===== config.mk =====
export PLATFORM = ihp-sg13g2
export DESIGN_NAME = sccb_write_master
export DESIGN_NICKNAME = d
export VERILOG_FILES = /design/src/rtl/sccb_write_master.sv
export SDC_FILE = /design/constraint.sdc
export NUM_CORES = 1
export LEC_CHECK = 0
export BUFFER_PORTS_ARGS = -buffer_cell sg13g2_buf_4
export CORE_UTILIZATION = 30
export DETAILED_ROUTE_END_ITERATION = 10
export SYNTH_ARGS = -nofsm -noshare
export SYNTH_HDL_FRONTEND = slang
export SYNTH_SLANG_ARGS = --single-unit

===== constraint.sdc =====
create_clock -name i_clk -period 2.93 [get_ports i_clk]
set_input_delay 0.4395 -clock i_clk [delete_from_list [all_inputs] [get_ports i_clk]]
set_output_delay 0.4395 -clock i_clk [all_outputs]
set_load 0.02 [all_outputs]

===== src/rtl/sccb_write_master.sv =====
// SCCB 3-phase write master: serialises slave ID, register address and register data on SIOC/SIOD.
// The 9th bit of each phase is released (don't-care); no ACK checking.
module sccb_write_master #(
    parameter int unsigned CLK_F    = 100_000_000,
    parameter int unsigned SCCB_F   = 100_000,
    parameter logic [7:0]  SLAVE_ID = 8'h42
) (
    input  logic       i_clk,
    input  logic       i_rstn,
    input  logic       i_start,
    input  logic [7:0] i_addr,
    input  logic [7:0] i_data,
    output logic       o_ready,
    output logic       o_sioc,
    output logic       o_siod,
    output logic       o_siod_oe
);

    localparam int unsigned QTR = CLK_F / (4 * SCCB_F);
    localparam int unsigned QW  = (QTR > 1) ? $clog2(QTR) : 1;

    if (QTR < 2) begin : g_qtr_check
        $error("sccb_write_master: CLK_F/(4*SCCB_F) must be >= 2");
    end

    typedef enum logic [1:0] {IDLE, START, BITS, STOP} state_t;

    state_t        state, nxt_state;
    logic [QW-1:0] qcnt;
    logic [1:0]    qtr, nxt_qtr;
    logic [3:0]    bitn, nxt_bitn;
    logic [1:0]    phase, nxt_phase;
    logic [7:0]    addr_q, data_q;
    logic [7:0]    cur_byte;
    logic          tick;
    logic          nxt_sioc, nxt_siod, nxt_oe;

    assign tick = (state != IDLE) && (qcnt == QW'(QTR - 1));

    // Next bus position: one quarter per tick, bits MSB first, 9 bits per phase.
    always_comb begin
        nxt_state = state;
        nxt_qtr   = qtr;
        nxt_bitn  = bitn;
        nxt_phase = phase;
        case (state)
            IDLE: begin
                if (i_start) begin
                    nxt_state = START;
                    nxt_qtr   = 2'd0;
                    nxt_bitn  = 4'd0;
                    nxt_phase = 2'd0;
                end
            end
            START: begin
                if (tick) begin
                    nxt_qtr = qtr + 2'd1;
                    if (qtr == 2'd3) nxt_state = BITS;
                end
            end
            BITS: begin
                if (tick) begin
                    nxt_qtr = qtr + 2'd1;
                    if (qtr == 2'd3) begin
                        if (bitn == 4'd8) begin
                            nxt_bitn = 4'd0;
                            if (phase == 2'd2) begin
                                nxt_phase = 2'd0;
                                nxt_state = STOP;
                            end else begin
                                nxt_phase = phase + 2'd1;
                            end
                        end else begin
                            nxt_bitn = bitn + 4'd1;
                        end
                    end
                end
            end
            STOP: begin
                if (tick) begin
                    nxt_qtr = qtr + 2'd1;
                    if (qtr == 2'd3) nxt_state = IDLE;
                end
            end
            default: nxt_state = IDLE;
        endcase
    end

    // Bus levels for the position being entered; registered below.
    always_comb begin
        nxt_sioc = 1'b1;
        nxt_siod = 1'b1;
        nxt_oe   = 1'b1;
        case (nxt_phase)
            2'd0:    cur_byte = SLAVE_ID;
            2'd1:    cur_byte = addr_q;
            default: cur_byte = data_q;
        endcase
        case (nxt_state)
            START: begin
                nxt_sioc = (nxt_qtr != 2'd3);
                nxt_siod = (nxt_qtr == 2'd0);
            end
            BITS: begin
                nxt_sioc = (nxt_qtr == 2'd1) || (nxt_qtr == 2'd2);
                if (nxt_bitn == 4'd8) begin
                    nxt_oe = 1'b0;
                end else begin
                    nxt_siod = cur_byte[3'd7 - nxt_bitn[2:0]];
                end
            end
            STOP: begin
                nxt_sioc = (nxt_qtr != 2'd0);
                nxt_siod = (nxt_qtr >= 2'd2);
            end
            default: ;
        endcase
    end

    always_ff @(posedge i_clk) begin
        if (!i_rstn) begin
            state     <= IDLE;
            qcnt      <= '0;
            qtr       <= 2'd0;
            bitn      <= 4'd0;
            phase     <= 2'd0;
            addr_q    <= 8'd0;
            data_q    <= 8'd0;
            o_ready   <= 1'b1;
            o_sioc    <= 1'b1;
            o_siod    <= 1'b1;
            o_siod_oe <= 1'b1;
        end else begin
            state     <= nxt_state;
            qtr       <= nxt_qtr;
            bitn      <= nxt_bitn;
            phase     <= nxt_phase;
            qcnt      <= (state == IDLE || tick) ? '0 : qcnt + QW'(1);
            o_ready   <= (nxt_state == IDLE);
            o_sioc    <= nxt_sioc;
            o_siod    <= nxt_siod;
            o_siod_oe <= nxt_oe;
            if (state == IDLE && i_start) begin
                addr_q <= i_addr;
                data_q <= i_data;
            end
        end
    end

endmodule

==> results.py, run 1 <==
metrics = {
    "synthesis": {
        "synth_area_leaders": "dfrbpq_1, mux2_1, and2_1, o21ai_1, nor2_1",
        "synth_cell_types": 32,
        "synth_top_area_cell": "dfrbpq_1",
        "ys.flop_type": "dfrbpq_1",
        "yosys_warnings": 1,
        "syn_avg_cell_area_sq_um": 16.0,
        "synth_top_area_share_pct": 47.2,
        "synth_seq_area_share_pct": 47.2,
        "synth_top_cells_by_count": "dfrbpq_1, and2_1, nor2_1, o21ai_1, nand2_1",
        "synthesis.area_sq_um": 3950,
        "synth_cells": 247,
        "yosys.cell_count.top_type": "dfrbpq_1",
        "synth_seq_cells": 38,
    },
    "cts": {
        "htree_num_levels": 3,
        "clock-root-buffer": "buf_4",
        "clk_path_buf_depth": 2,
        "cts_hold_buffers": 0,
        "clk_pin_slew_ns": 0.04,
        "cts_setup_buffers": 0,
        "ctsResizeCount": 0,
        "clk_latency_ns": 0.23,
        "clkSinkCount": 38,
        "cts_buffers": 9,
        "cts_tree": "built",
    },
    "place": {
        "post-place-ws_ns": 1.03,
        "io_buffers": 22,
        "dp_hpwl_um": 5430,
        "gp_congestion": 0.488,
    },
    "global_route": {
        "grt_max_degree": 9,
        "grtUsageTotal_pct": 4.60,
        "antenna_found_initial": 0,
        "grt_first_pass_wirelength_um": 11400,
        "first_global_vias": 1872,
        "overflow": 0,
    },
    "die": {
        "die_w_um": 150,
        "core-area_sq_um": 12500,
        "fp.dieH_um": 150,
        "start_util_pct": 31.5,
        "die_area_sq_um": 22400,
        "num_rows": 29,
        "num_tap_cells": 0,
        "ios": 23,
    },
    "critical_path": {
        "cp_num_buf_inv": 1,
        "worstReg2RegEnd": "o_siod",
        "r2r_cells": 9,
        "slowest_delay_ns": 0.26,
        "required_ns": 3.02,
        "path_class": "flop to flop",
        "cp_top_family": "simple AND/OR/NAND/NOR gates",
        "rrSetupSlack_ns": 1.00,
        "critPathCaptureType": "flop",
        "path_cells": "nand4_1 -> or3_1 -> buf_1 -> o21ai_1 -> nand3_1 -> o21ai_1 -> a221oi_1 -> and3_1 -> a221oi_1",
        "arrival_ns": 2.02,
        "worst-path-max-fanout": 8,
        "reg2reg_from": "qcnt[5]",
        "cp_num_cells": 9,
        "startpoint_type": "flop",
        "cpMaxStageDelayCell": "nand3_1",
    },
    "route": {
        "wirelength_um": 6920,
        "drt_iter0_markers": 95,
        "firstDrtPassIters": 4,
        "ant_nets": 0,
        "post-route-drc-count": 0,
        "wl_per_cell_um": 22.0,
        "vias": 1799,
        "vias_per_cell": 5.71,
    },
    "timing": {
        "max-slew-margin-rel_pct": 82.5,
        "fin_skew_ns": 0.00515,
        "setup_viol": 0,
        "setup_ws_ns": 1.00,
        "layout_min_cycle_time_ns": 1.93,
        "worst_slew_pin_slew_ns": 0.439,
        "finalMaxSlewViolations": 0,
        "fin_tns_setup_ns": 0,
        "hold_viol": 0,
        "min_period_over_period_pct": 65.9,
        "drv_fanout": 0,
        "fmax_ghz": 0.518,
        "grt_setup_unrepaired": "false",
    },
    "layout": {
        "num_antenna_cells": 0,
        "drive_gt1_share_pct": 10.8,
        "final_nets": 334,
        "syn2layout_area_growth_pct": 17.9,
    },
    "hold_path": {
        "min_path_cells": 1,
        "min_to": "qcnt[0]",
        "hp-start": "qcnt[0]",
        "worst_hold_path_type": "flop to flop",
    },
    "pwr": {
        "p_leak_nw": 503,
        "p_per_area_nw_per_um2": 221,
        "ir_worst_vdd_uv": 2610,
        "total_power_mw": 1.03,
    },
    "flow_run": {
        "maxCapViolCount": 0,
    },
    "outcome": {
        "status": "completed",
    },
}
[area by class of cell]
type                            count  area [sq um]
Clock inverter                      2          10.9
Multi-Input combinational cell    185          1930
Tie cell                           38           276
Sequential cell                    38          1860
Inverter                           13          70.8
Timing Repair Buffer               30           377
Clock buffer                        9           131
Fill cell                         835          7870
[cell usage in the layout, fill, tap and decap left out]
master / count
and2_1: 31
inv_1: 15
tiehi: 38
nor2_1: 20
nand4_1: 5
or2_1: 2
a21o_1: 2
nand3_1: 11
and3_1: 2
dfrbpq_1: 38
nand2b_1: 4
o21ai_1: 20
mux2_1: 17
or3_1: 4
a22oi_1: 2
nand3b_1: 5
or3_2: 1
xor2_1: 4
a221oi_1: 4
nand2_1: 18
and4_1: 1
or4_1: 1
nor2b_1: 5
nor4_2: 1
xnor2_1: 3
a21oi_1: 11
nor3_1: 7
nor4_1: 3
buf_1: 8
nor3_2: 1
buf_4: 31
[stage by stage]
stage / util [%] / hold WS (ns) / area, sq um / cells
3_5_place_dp: 36.0 / 0.297 / 4510 / 304
4_1_cts: 37.1 / 0.310 / 4650 / 315
2_1_floorplan: - / 0.269 / 4210 / 284
3_3_place_gp: 36.0 / 0.287 / 4510 / 304
5_1_grt: 37.1 / 0.322 / 4650 / 315
6_report: 37.1 / 0.312 / 4650 / 315
[registers in the layout, indices dropped and copies added, names as in the netlist]
| name | count |
|---|---|
| addr_q | 8 |
| bitn | 4 |
| data_q | 8 |
| o_ready | 1 |
| o_sioc | 1 |
| o_siod | 1 |
| o_siod_oe | 1 |
| phase | 2 |
| qcnt | 8 |
| qtr | 2 |
| state | 2 |
[power by group]
part	internal (mW)	total [mW]	switching (mW)
clock network	0.115	0.239	0.124
logic	0.0362	0.0685	0.0322
registers	0.713	0.720	0.00654
total	0.864	1.03	0.162
[worst max path at each step]
| stage | start | endpoint | slack [ns] |
|---|---|---|---|
| 6_report | qcnt[5] | o_siod | 1.00 |
| 3_5_place_dp | qcnt[5] | o_siod | 1.03 |
| 4_1_cts | qcnt[5] | o_siod | 1.01 |
| 5_1_grt | qcnt[5] | o_siod | 0.82 |
| 3_3_place_gp | qcnt[5] | o_siod | 1.09 |
| 2_1_floorplan | qcnt[5] | o_siod | 1.42 |
[kinds of logic (layout without fill, tap and decap cells)]
logic type / count (synthesis) / after routing / synth area share (%)
AOI/OAI and AO/OA: 39 / 39 / 9.79
xor gates and xnor gates: 7 / 7 / 2.57
buffers and inverters: 23 / 54 / 3.86
DFF: 38 / 38 / 47.2
muxes: 17 / 17 / 7.82
other: 1 / 38 / 0.184
and+or+nand+nor: 122 / 122 / 28.6
[worst register-to-register path, stage by stage, from the launching register on]
cell	delay (ns)
dfrbpq_1	0.22
nand4_1	0.20
or3_1	0.18
buf_1	0.15
o21ai_1	0.16
nand3_1	0.26
o21ai_1	0.26
a221oi_1	0.12
and3_1	0.11
a221oi_1	0.12
[per-layer routing]
metal / global-route usage [%] / wire (um) / share of wire [%] / up-vias
Metal1: - / - / - / 978
Metal2: 11.4 / 3630 / 52 / 793
Metal3: 7.39 / 3210 / 46 / 28
Metal4: 0 / 78 / 1.1 / 0
Metal5: 0 / 0 / 0 / -
Power figures use the tool's default switching activity.
==> inputs of run 2 (changes only) <==
Clock period 2.93 ns to 1.9 ns, I/O delays scaled along.
==> results.py, run 2 (synthesis results as in run 1) <==
metrics = {
    "cts": {
        "clock-root-buffer": "buf_4",
        "cts_tree": "built",
        "clk_path_buf_depth": 2,
        "clk_latency_ns": 0.23,
        "clk_pin_slew_ns": 0.05,
        "cts_hold_buffers": 0,
        "cts_buffers": 9,
        "clkSinkCount": 38,
        "htree_num_levels": 3,
    },
    "global_route": {
        "grtUsageTotal_pct": 4.52,
        "antenna_found_initial": 0,
        "grt_max_degree": 9,
        "first_global_vias": 1883,
        "grt_first_pass_wirelength_um": 11200,
        "overflow": 0,
    },
    "flow_run": {
        "maxCapViolCount": 0,
    },
    "critical_path": {
        "arrival_ns": 1.83,
        "rrSetupSlack_ns": 0.15,
        "worst-path-max-fanout": 6,
        "r2r_cells": 9,
        "startpoint_type": "flop",
        "required_ns": 1.99,
        "worstReg2RegEnd": "o_siod",
        "reg2reg_from": "qcnt[4]",
        "path_class": "flop to flop",
        "critPathCaptureType": "flop",
    },
    "timing": {
        "layout_min_cycle_time_ns": 1.75,
        "hold_viol": 0,
        "fin_tns_setup_ns": 0,
        "setup_ws_ns": 0.154,
        "fin_skew_ns": 0.00945,
        "fmax_ghz": 0.573,
        "max-slew-margin-rel_pct": 87.9,
        "timing.hold.ws_ns": 0.268,
        "min_period_over_period_pct": 91.9,
        "worst_slew_pin_slew_ns": 0.302,
        "finalMaxSlewViolations": 0,
        "drv_fanout": 0,
        "setup_viol": 0,
    },
    "route": {
        "drt_iter0_markers": 73,
        "routed-wl-metal4_um": 225,
        "vias_per_cell": 5.69,
        "metal3_length_um": 3120,
        "firstDrtPassIters": 4,
        "ant_nets": 0,
        "wirelength_um": 6960,
        "post-route-drc-count": 0,
        "wl_per_cell_um": 21.5,
        "vias": 1843,
        "metal2_length_um": 3600,
    },
    "layout": {
        "final_cell_mix": "dfrbpq_1, tiehi, buf_4, and2_1",
        "num_antenna_cells": 0,
        "final_nets": 343,
        "fin_cells": 324,
        "drive_gt1_share_pct": 11.4,
        "syn2layout_area_growth_pct": 20.3,
        "top_regs": "addr_q (8), data_q (8), qcnt (8)",
        "fillers": 815,
    },
    "place": {
        "dp_hpwl_um": 5360,
        "gp_congestion": 0.467,
        "io_buffers": 22,
        "dp.cells": 307,
        "post-place-ws_ns": 0.130,
    },
    "hold_path": {
        "hp-start": "i_rstn",
        "worst_hold_path_type": "input pin to flop",
        "min_path_cells": 2,
        "min_to": "o_ready",
    },
    "pwr": {
        "p_per_area_nw_per_um2": 332,
        "p_leak_nw": 501,
        "ir_worst_vdd_uv": 3070,
    },
    "die": {
        "fp.dieH_um": 150,
        "start_util_pct": 31.5,
        "die_w_um": 150,
        "core-area_sq_um": 12500,
        "num_rows": 29,
        "ios": 23,
        "die_area_sq_um": 22400,
        "num_tap_cells": 0,
    },
    "outcome": {
        "status": "completed",
    },
}
==> run 2: cell types whose count changed in the layout (fill, tap and decap cells not counted) <==
cell     change
buf_4        +1
buf_1        +7
a21oi_1      -1
buf_8        +1
a21oi_2      +1
==> run 2: cell type report <==
cell class	count	area [sq um]	share of cell area (%)
multi-input cells	185	1930	40.7
flip-flops and latches	38	1860	39.2
repair buffers	39	466	9.82
tie cells	38	276	5.81
clock buffers	9	131	2.75
inverters	13	70.8	1.49
clock inverters	2	10.9	0.229
==> run 2: where the power goes <==
part	switching, mW	internal [mW]
registers	0.00947	1.10
logic	0.0508	0.0567
clock network	0.184	0.177
==> run 2: routing by layer <==
metal   GRT usage, %  vias to the layer above  part of all wire, %
Metal4        0.0617                        2                  3.2
Metal2          10.9                      807                   52
Metal5             0                        -                 0.14
Metal3          7.44                       40                   45
Metal1             -                      994                    -
==> run 2: worst max-delay path, stage by stage (launching register included) <==
cell and delay (ns):
dfrbpq_1 0.24, nand4_1 0.20, or3_1 0.24, buf_1 0.16
o21ai_1 0.20, a21oi_2 0.14, a21o_1 0.15, a21oi_1 0.10
a21oi_1 0.09, a221oi_1 0.09
==> run 2: worst max-delay path by stage <==
stage             from      to  cells past startpoint
2_1_floorplan  qcnt[5]  o_siod                      8
5_1_grt        qcnt[4]  o_siod                      8
4_1_cts        qcnt[4]  o_siod                      8
3_5_place_dp   qcnt[4]  o_siod                      8
3_3_place_gp   qcnt[5]  o_siod                      9
6_report       qcnt[4]  o_siod                      9
==> run 2: what timing repair did <==
| action | 4_1_cts | 5_1_grt |
|---|---|---|
| resized for setup | 0 | 1 |
| endpoints found under the setup margin | 0 | 1 |
| setup buffers | 0 | 6 |
==> run 2: stage by stage <==
step	instance area, sq um	util (%)	power [mW]
finish	4750	37.9	1.58
global route	4750	37.9	1.64
CTS	4670	37.3	1.59
detailed placement	4530	36.2	1.23
global placement	4530	36.2	1.23
floorplan	4210	-	1.19
==> inputs of run 3 (changes only) <==
Settings changed: CAP_MARGIN set to 5, CELL_PAD_IN_SITES_DETAIL_PLACEMENT set to 0, CELL_PAD_IN_SITES_GLOBAL_PLACEMENT set to 2, PLACE_DENSITY_LB_ADDON set to 0.1.
==> results.py, run 3 (synthesis results as in run 1) <==
metrics = {
    "timing": {
        "setup_viol": 0,
        "hold_viol": 0,
        "worst_slew_pin_slew_ns": 0.334,
        "min_period_over_period_pct": 92.5,
        "drv_fanout": 0,
        "fmax_ghz": 0.569,
        "timing.hold.ws_ns": 0.244,
        "setup_ws_ns": 0.142,
        "layout_min_cycle_time_ns": 1.76,
        "max-slew-margin-rel_pct": 86.7,
        "fin_skew_ns": 0.00550,
        "finalMaxSlewViolations": 0,
    },
    "global_route": {
        "antenna_found_initial": 0,
        "first_global_vias": 1907,
        "overflow": 0,
        "grt_first_pass_wirelength_um": 12000,
        "grtUsageTotal_pct": 4.99,
        "grt_max_degree": 9,
    },
    "route": {
        "firstDrtPassIters": 4,
        "wl_per_cell_um": 23.0,
        "vias_per_cell": 5.42,
        "post-route-drc-count": 0,
        "vias": 1772,
        "wirelength_um": 7510,
        "drt_iter0_markers": 62,
        "ant_nets": 0,
    },
    "critical_path": {
        "startpoint_type": "flop",
        "arrival_ns": 1.85,
        "path_class": "flop to flop",
        "path_cells": "nand4_1 -> buf_1 -> nor3_2 -> buf_8 -> nand3_1 -> mux2_1 -> mux2_1 -> nand3_1 -> and3_1 -> a221oi_1",
        "slowest_delay_ns": 0.24,
        "required_ns": 1.99,
        "critPathLaunch": "qcnt[4]",
        "cpMaxStageDelayCell": "mux2_1",
        "critPathCaptureType": "flop",
        "reg2reg_from": "qcnt[4]",
        "worst-path-max-fanout": 7,
    },
    "flow_run": {
        "maxCapViolCount": 0,
    },
    "place": {
        "dp_hpwl_um": 5880,
        "post-place-ws_ns": 0.0756,
        "gp_congestion": 0.479,
        "io_buffers": 22,
    },
    "outcome": {
        "status": "completed",
    },
    "die": {
        "num_tap_cells": 0,
        "fp.dieH_um": 150,
        "num_rows": 29,
        "core-area_sq_um": 12500,
        "ios": 23,
        "die_area_sq_um": 22400,
        "die_w_um": 150,
        "start_util_pct": 31.5,
    },
    "cts": {
        "cts_hold_buffers": 0,
        "clkSinkCount": 38,
        "htree_num_levels": 3,
        "clk_latency_ns": 0.23,
        "cts_buffers": 9,
        "clock-root-buffer": "buf_4",
        "clk_path_buf_depth": 2,
        "cts_tree": "built",
        "clk_pin_slew_ns": 0.04,
    },
    "layout": {
        "syn2layout_area_growth_pct": 20.7,
        "top_regs": "addr_q (8), data_q (8), qcnt (8)",
        "final_util_pct": 38.0,
        "final_cell_mix": "dfrbpq_1, tiehi, and2_1, buf_4",
        "drive_gt1_share_pct": 11.3,
        "num_antenna_cells": 0,
        "fillers": 828,
        "final_nets": 346,
    },
    "pwr": {
        "ir_worst_vdd_uv": 2270,
        "total_power_mw": 1.59,
        "p_per_area_nw_per_um2": 334,
        "p_leak_nw": 498,
    },
    "hold_path": {
        "worst_hold_path_type": "input pin to flop",
        "hp-start": "i_rstn",
    },
}
run 3: critical path: cells and delay by family (launching register included):
| kind | cells | cell delay (ns) |
|---|---|---|
| DFF | 1 | 0.23 |
| AOI/OAI and AO/OA | 1 | 0.13 |
| buffers and inverters | 2 | 0.23 |
| muxes | 2 | 0.43 |
| and+or+nand+nor | 5 | 0.62 |
run 3: area by class of cell:
cell class	count	area, sq um	area share, %
Clock buffer	9	131	2.74
Clock inverter	2	10.9	0.229
Inverter	13	70.8	1.49
Multi-Input combinational cell	185	1930	40.6
Sequential cell	38	1860	39.1
Tie cell	38	276	5.79
Timing Repair Buffer	42	481	10.1
run 3: final timing paths:
kind / end / slack, ns / depth (start not counted)
max: o_siod / 0.14 / 10
min: bitn[3] / 0.24 / 2
max reg2reg: o_siod / 0.14 / 10
min reg2reg: qcnt[0] / 0.31 / 1
run 3: through the flow:
stage | cell area [sq um] | cells | setup TNS [ns]
final | 4760 | 327 | 0
after global routing | 4760 | 327 | -0.0283
after CTS | 4720 | 324 | 0
after detailed placement | 4580 | 313 | 0
after global placement | 4580 | 313 | 0
after floorplan | 4210 | 284 | 0
run 3: per-layer routing:
layer / global-route usage [%] / wire, um / vias up
Metal5: 0 / 0 / -
Metal4: 0 / 114 / 0
Metal3: 8.65 / 3500 / 20
Metal2: 11.6 / 3890 / 748
Metal1: - / - / 1004
run 3: what timing repair did:
action                     4_1_cts  5_1_grt
setup endpoints to repair        0        1
setup buffers                    0        3
gates resized for setup          0        2
run 3: power breakdown:
group / switching [mW] / internal (mW)
sequential: 0.00943 / 1.10
clock: 0.196 / 0.177
combinational: 0.0512 / 0.0578
